--- config.mk ---
export PLATFORM = asap7
export DESIGN_NAME = hub75_rx
export DESIGN_NICKNAME = d
export VERILOG_FILES = /design/src/rtl/hub75_rx_pkg.sv /design/src/rtl/hub75_rx_sync.sv /design/src/rtl/hub75_rx.sv
export SDC_FILE = /design/constraint.sdc
export NUM_CORES = 2
export LEC_CHECK = 0
export BUFFER_PORTS_ARGS = -buffer_cell BUFx2_ASAP7_75t_R
export CORE_ASPECT_RATIO = 0.9
export CORE_MARGIN = 2
export CORE_UTILIZATION = 34
export CORNER = WC
export CTS_CLUSTER_DIAMETER = 25
export DETAILED_ROUTE_END_ITERATION = 7
export GPL_TIMING_DRIVEN = 1
export PLACE_DENSITY = 0.62
export SLEW_MARGIN = 10
export SYNTH_ARGS = -nofsm -noshare
export SYNTH_HDL_FRONTEND = slang
export SYNTH_SLANG_ARGS = --single-unit
--- constraint.sdc ---
# times in ps, capacitances in fF
create_clock -name clk_in -period 580 [get_ports clk_in]
set_clock_uncertainty 5 [all_clocks]
set_input_delay 29 -clock clk_in [delete_from_list [all_inputs] [get_ports clk_in]]
set_output_delay 29 -clock clk_in [all_outputs]
set_load 1 [all_outputs]
--- src/rtl/hub75_rx_pkg.sv ---
// hub75_rx_pkg
// Shared definitions for the HUB75 receiver: drain FSM encoding, default
// image geometry and the HUB75 field widths.
package hub75_rx_pkg;

    // Default image geometry: two chained 64-column panels.
    localparam int DEF_PANEL_WIDTH    = 64;
    localparam int DEF_NUM_PANELS     = 2;
    localparam int DEF_IMG_WIDTH      = DEF_PANEL_WIDTH * DEF_NUM_PANELS;
    localparam int DEF_IMG_WIDTH_LOG2 = 7;

    // HUB75 field widths.
    localparam int RGB_W = 3;          // {r,g,b} per half
    localparam int ROW_W = 4;          // row address
    localparam int PIX_W = 2 * RGB_W;  // {rgb1, rgb2}

    // Drain FSM states.
    typedef enum logic [1:0] {
        ST_IDLE  = 2'd0,
        ST_DRAIN = 2'd1,
        ST_DONE  = 2'd2
    } drain_state_t;

endpackage

--- src/rtl/hub75_rx_sync.sv ---
// hub75_sync
// Two-flop synchronizer for one HUB75 bundle (a strobe plus its data bits)
// followed by a rising-edge detector on the synchronized strobe. Strobe and
// data go through identical flop chains so the data seen in the edge cycle
// is the data that was stable on the wire when the strobe rose.
//
// Ports:
//   clk_in    system clock
//   rst       asynchronous active-low reset
//   strobe    asynchronous strobe (sclk or lat)
//   data      asynchronous data bits travelling with the strobe
//   data_sync synchronized data bits
//   rise      one-cycle pulse on a rising edge of the synchronized strobe
module hub75_sync #(
    parameter int DW = 1
) (
    input  logic          clk_in,
    input  logic          rst,
    input  logic          strobe,
    input  logic [DW-1:0] data,
    output logic [DW-1:0] data_sync,
    output logic          rise
);

    logic [DW-1:0] data_meta;
    logic          strobe_meta;
    logic          strobe_sync;
    logic          strobe_prev;

    always_ff @(posedge clk_in or negedge rst) begin
        if (!rst) begin
            data_meta   <= '0;
            data_sync   <= '0;
            strobe_meta <= 1'b0;
            strobe_sync <= 1'b0;
            strobe_prev <= 1'b0;
        end else begin
            data_meta   <= data;
            data_sync   <= data_meta;
            strobe_meta <= strobe;
            strobe_sync <= strobe_meta;
            strobe_prev <= strobe_sync;
        end
    end

    assign rise = strobe_sync & ~strobe_prev;

endmodule

--- src/rtl/hub75_rx.sv ---
// hub75_rx
// HUB75 panel-chain receiver. Pixels shifted in on sclk are written into a
// capture buffer; a latch copies the capture buffer into a hold buffer and
// a drain FSM streams the held row out over a valid/ready write port.
// Capture and drain run concurrently since the buffers are separate.
//
// Handshake: a write transfers on a cycle where wr_en & wr_ready are both
// high. While wr_en is high and wr_ready is low, wr_addr and wr_data hold.
//
// Ports:
//   clk_in      system clock (>= 4x sclk)
//   rst         asynchronous active-low reset
//   sclk        HUB75 shift clock (asynchronous)
//   rgb1, rgb2  upper/lower half pixel bits {r,g,b}
//   lat         HUB75 latch
//   led_addr    HUB75 row address
//   wr_en       pixel write valid
//   wr_ready    sink accepts the write this cycle
//   wr_addr     {row, col}
//   wr_data     {rgb1, rgb2}
//   frame_done  one-cycle pulse after the last pixel of row 15 is accepted
//   overrun     sticky: a latch arrived while a row was still draining
//   len_err     sticky: a row had the wrong number of shifts
//   dbg_state   current drain FSM state
module hub75_rx
    import hub75_rx_pkg::*;
#(
    parameter int num_panels     = DEF_NUM_PANELS,
    parameter int panel_width    = DEF_PANEL_WIDTH,
    parameter int img_width      = panel_width * num_panels,
    parameter int img_width_log2 = DEF_IMG_WIDTH_LOG2
) (
    input  logic                      clk_in,
    input  logic                      rst,
    input  logic                      sclk,
    input  logic [2:0]                rgb1,
    input  logic [2:0]                rgb2,
    input  logic                      lat,
    input  logic [3:0]                led_addr,
    output logic                      wr_en,
    input  logic                      wr_ready,
    output logic [img_width_log2+3:0] wr_addr,
    output logic [5:0]                wr_data,
    output logic                      frame_done,
    output logic                      overrun,
    output logic                      len_err,
    output logic [1:0]                dbg_state
);

    localparam int AW = img_width_log2;
    localparam int CW = img_width_log2 + 1;  // col_cnt must reach img_width

    // Synchronized bundles.
    logic [PIX_W-1:0] s_pix;
    logic             s_rise;
    logic [ROW_W-1:0] l_addr;
    logic             l_rise;

    hub75_sync #(.DW(PIX_W)) u_sync_shift (
        .clk_in    (clk_in),
        .rst       (rst),
        .strobe    (sclk),
        .data      ({rgb1, rgb2}),
        .data_sync (s_pix),
        .rise      (s_rise)
    );

    hub75_sync #(.DW(ROW_W)) u_sync_latch (
        .clk_in    (clk_in),
        .rst       (rst),
        .strobe    (lat),
        .data      (led_addr),
        .data_sync (l_addr),
        .rise      (l_rise)
    );

    // Capture side.
    logic [CW-1:0]    col_cnt;
    logic [CW-1:0]    cnt_after;
    logic             shift_store;
    logic             latch_take;
    logic [PIX_W-1:0] cap_buf  [img_width];
    logic [PIX_W-1:0] hold_buf [img_width];

    // Drain side.
    drain_state_t     state, state_n;
    logic [AW-1:0]    idx, idx_n;
    logic [ROW_W-1:0] row, row_n;

    assign shift_store = s_rise && (col_cnt < CW'(img_width));
    assign latch_take  = l_rise && (state == ST_IDLE);
    // Column count including a shift landing in the same cycle as the latch.
    assign cnt_after   = shift_store ? col_cnt + 1'b1 : col_cnt;

    always_ff @(posedge clk_in or negedge rst) begin
        if (!rst) begin
            col_cnt <= '0;
            overrun <= 1'b0;
            len_err <= 1'b0;
        end else begin
            if (s_rise && !shift_store)
                len_err <= 1'b1;
            if (l_rise) begin
                col_cnt <= '0;
                if (state == ST_IDLE) begin
                    if (cnt_after != CW'(img_width))
                        len_err <= 1'b1;
                end else begin
                    overrun <= 1'b1;
                end
            end else if (shift_store) begin
                col_cnt <= col_cnt + 1'b1;
            end
        end
    end

    // Buffers carry no reset. The hold copy folds in a pixel arriving in
    // the latch cycle so that pixel is part of the latched row.
    always_ff @(posedge clk_in) begin
        if (shift_store)
            cap_buf[col_cnt[AW-1:0]] <= s_pix;
        if (latch_take) begin
            for (int i = 0; i < img_width; i++) begin
                hold_buf[i] <= (shift_store && col_cnt[AW-1:0] == AW'(i))
                               ? s_pix : cap_buf[i];
            end
        end
    end

    // Drain FSM state register.
    always_ff @(posedge clk_in or negedge rst) begin
        if (!rst) begin
            state <= ST_IDLE;
            idx   <= '0;
            row   <= '0;
        end else begin
            state <= state_n;
            idx   <= idx_n;
            row   <= row_n;
        end
    end

    // Drain FSM next state and outputs. Outputs are zero outside DRAIN so
    // a reset immediately silences the write port.
    always_comb begin
        state_n    = state;
        idx_n      = idx;
        row_n      = row;
        wr_en      = 1'b0;
        wr_addr    = '0;
        wr_data    = '0;
        frame_done = 1'b0;
        case (state)
            ST_IDLE: begin
                if (latch_take) begin
                    state_n = ST_DRAIN;
                    idx_n   = '0;
                    row_n   = l_addr;
                end
            end
            ST_DRAIN: begin
                wr_en   = 1'b1;
                wr_addr = {row, idx};
                wr_data = hold_buf[idx];
                if (wr_ready) begin
                    if (idx == AW'(img_width - 1))
                        state_n = ST_DONE;
                    else
                        idx_n = idx + 1'b1;
                end
            end
            ST_DONE: begin
                frame_done = (row == 4'hF);
                state_n    = ST_IDLE;
            end
            default: state_n = ST_IDLE;
        endcase
    end

    assign dbg_state = state;

endmodule
==> results.toml <==
[critical_path]
worst_setup_path_end_kind = "output pin"
cpLargestDelayFamily = "simple AND/OR/NAND/NOR gates"
crit_path_cell_chain = "BUFx6f > BUFx12f > BUFx3 > AND2x2 > AO21x1 > AO22x1 > OR3x1 > OA211x2 > OR4x1 > NAND2x1 > BUFx3"
worst-path-stages = 11
timing.critical_path.from_type = "flip-flop"
critical_path.max_stage_delay_ps = 93
worst_ep_arrival_time_ps = 760
timing_worst_setup_path_type = "reg -> out"
slowest_stage = "DFFASRHQNx1_ASAP7_75t_R"
timing.critical_path.required_ps = 546
worstRegToRegCells = 11
cp_dominant_cell_by_count = "BUFx3_ASAP7_75t_R"
critPathMaxFanout = 13
critPathBufInv = 4

[finish]
fraction_of_layout_cells_with_a_size_suffix_above_1_pct = 17.5
layout-area-overhead-vs-synth_pct = 7.55
number_of_diodes = 0
final_nets = 6636

[clock_network]
path_clk_slew_ps = 24
tritoncts_clock_tree = "built"
worst_skew_pair.late_latency_ps = 139
ctsRootBufferMaster = "BUFx16f_ASAP7_75t_R"
clock-sinks = 1585
cts_buffer_depth = 3
ctsHtreeMaxLevel = 3
numCtsBuffers = 82

[synthesis]
ys.warnings.count = 1
netlist_top_cells_area = "DFFHQNx1_ASAP7_75t_R (48%), AO21x1_ASAP7_75t_R (11%), AOI21x1_ASAP7_75t_R (9.7%)"
syn_area_per_cell_um2 = 0.141
synth_async_sr_flop_share_pct = 3.09
syn-cell-area_um2 = 932
synth.most_common_cell = "DFFHQNx1_ASAP7_75t_R"
syn-instance-count = 6617
synth.top_cell.area_share_pct = 48.1
synth_top_cell_by_area = "DFFHQNx1_ASAP7_75t_R"
sequential_share_of_the_synthesized_area_pct = 50.1
synth_cell_type_count = 32
netlist_top_cells_count = "DFFHQNx1_ASAP7_75t_R (1536), AO21x1_ASAP7_75t_R (1144), NOR2x1_ASAP7_75t_R (789)"
postSynthRegisterBits = 1585
ys.flop_type = "DFFHQNx1_ASAP7_75t_R"

[route]
drc = 0
detailroute.via_count = 59600
avgRoutedWirePerCell_um = 3.02
detail-route-antenna-nets = 0
initial_drc_count = 1700
detail_route.vias_per_cell = 8.23
firstDrtPassIters = 4
drt-total-wl_um = 21800

[placed_design]
place.port_buffers = 37
place_hpwl_um = 14600
routabilityCongestion = 0.576

[die]
fp-row-count = 183
io_pins = 38
die_x_um = 59.2
dieHeight_um = 53.7
initial_utilization_pct = 34.2
coreArea_mm2 = 0.00272
floorplan.die_area_mm2 = 0.00318

[timing]
final.min_clock_period_ps = 794
final_max_slew_viol_count = 0
final.setup.worst_slack_ps = -214
finalSetupTns_ps = -1254
min_period_over_period_pct = 137
slew_headroom_pct = 23.2
timing.fmax_ghz = 1.26
setup_viol = 6
number_of_hold_violations_in_the_final_report = 0
tightestPinTransition_ps = 246
rsz_0062_raised_after_global_routing = "true"

[pwr]
total_power_uw = 9010
total_leakage_power_uw = 12.1
power_per_cell_area_mw_per_mm2 = 8990
vdd.ir_drop.worst_v = 0.00355

[global_routing]
gr-total-overflow = 0
grt_pass1_vias = 52800
grt_use_m3_pct = 15.5
grt_pass1_wl_um = 31800
grt.m4_usage_pct = 1.87
use_m2_pct = 19.9
grt_start_max_net_pins = 79
globalRouteTotalUtil_pct = 7.87
busiest_layer = "M2"

[hold_path]
hold_class = "in -> reg"
hold-path-cell-count = 6

[run]
drv.max_cap_violation_count = 0

[status]
violations = "negative setup slack"
status = "finished with violations"
final cells by class:
class / count / area [um^2]
clock buffer: 128 / 44.8
clock inverter: 18 / 2.01
fill: 11800 / 1720
inverter: 60 / 3.06
multi-input combinational: 4379 / 420
sequential: 1585 / 466
tap: 551 / 16.1
tie: 49 / 2.14
timing repair buffer: 463 / 47.2
timing repair inverter: 1 / 0.117
sequential cells by signal (all words and copies together), names as in the netlist:
name	cells
cap_buf	768
col_cnt	8
dbg_state	2
hold_buf	768
idx	7
len_err	1
overrun	1
row	4
u_sync_latch.data_meta	4
u_sync_latch.data_sync	4
u_sync_latch.strobe_meta	1
u_sync_latch.strobe_prev	1
u_sync_latch.strobe_sync	1
u_sync_shift.data_meta	6
u_sync_shift.data_sync	6
u_sync_shift.strobe_meta	1
u_sync_shift.strobe_prev	1
u_sync_shift.strobe_sync	1
report_power, final:
part           total [uW]  internal, uW  leakage [uW]  switching, uW
sequential           4150          3670          5.11            479
combinational        2610          1490          5.98           1110
clock                2250          1370          1.02            877
cells in the final DEF, fill, tap and decap left out, types with 43 or more instances in the layout:
cell	synthesis	final
DFFHQNx1_ASAP7_75t_R	1536	1536
AO21x1_ASAP7_75t_R	1144	1143
NOR2x1_ASAP7_75t_R	789	789
AOI21x1_ASAP7_75t_R	773	773
AND3x1_ASAP7_75t_R	724	723
AND2x2_ASAP7_75t_R	473	457
BUFx2_ASAP7_75t_R	552	264
NAND2x1_ASAP7_75t_R	146	143
AO221x1_ASAP7_75t_R	125	118
BUFx24_ASAP7_75t_R	0	93
BUFx6f_ASAP7_75t_R	2	91
BUFx3_ASAP7_75t_R	38	63
AO22x1_ASAP7_75t_R	62	58
INVx1_ASAP7_75t_R	58	57
DFFASRHQNx1_ASAP7_75t_R	49	49
TIEHIx1_ASAP7_75t_R	1	49
OR3x1_ASAP7_75t_R	44	43
metrics by stage:
step / area, um^2 / setup slack (ps) / cells / hold slack [ps] / util (%)
3_5_place_dp: 943 / -89.0 / 6995 / 30.9 / 34.6
3_3_place_gp: 943 / -86.7 / 6995 / 30.8 / 34.6
6_report: 1000 / -214 / 7234 / 16.2 / 36.8
2_1_floorplan: 934 / 48.2 / 6665 / -4.25 / -
5_1_grt: 1000 / -234 / 7234 / 9.89 / 36.8
4_1_cts: 995 / -239 / 7217 / 0.275 / 36.6
tightest hold or removal path, stage by stage:
cell	delay [ps]
BUFx2_ASAP7_75t_R	23
BUFx2_ASAP7_75t_R	26
BUFx2_ASAP7_75t_R	26
BUFx2_ASAP7_75t_R	26
BUFx2_ASAP7_75t_R	26
BUFx2_ASAP7_75t_R	26
path summary, 6_finish.rpt:
kind | start | end | slack (ps)
worst min register to register | u_sync_latch.data_meta[0]$_DFF_PN0_ | u_sync_latch.data_sync[0]$_DFF_PN0_ | 59
min in group asynchronous | rst | u_sync_shift.data_sync[2]$_DFF_PN0_ | 29
worst max register to register | idx[0]$_DFFE_PN0P_ | idx[1]$_DFFE_PN0P_ | 14
worst min-delay path | rgb2[1] | u_sync_shift.data_meta[1]$_DFF_PN0_ | 16
max in group asynchronous | rst | idx[1]$_DFFE_PN0P_ | 410
worst max-delay path | idx[0]$_DFFE_PN0P_ | wr_data[3] | -214
layer usage:
layer	wire length [um]	share of wire (%)
M2	9140	42
M3	10300	47
M4	1970	9.0
M5	324	1.5
M6	46	0.21
M7	0	0
cells by family after synthesis:
kind of cell / Yosys count / synth area share (%)
AOI/OAI and AO/OA: 2160 / 24.0
other: 1 / 0.00469
xor gates and xnor gates: 3 / 0.0516
buffers and inverters: 652 / 4.99
and+or+nand+nor: 2216 / 20.9
DFF: 1585 / 50.1
what timing repair did:
action                                 CTS  global route
endpoints found under the hold margin   66             0
pin swaps                                0            31
cloned                                   0            14
hold buffers                            74             0
setup buffers                            2             4
setup endpoints to repair                6            37
No activity file was read; power rests on OpenSTA's default activity.
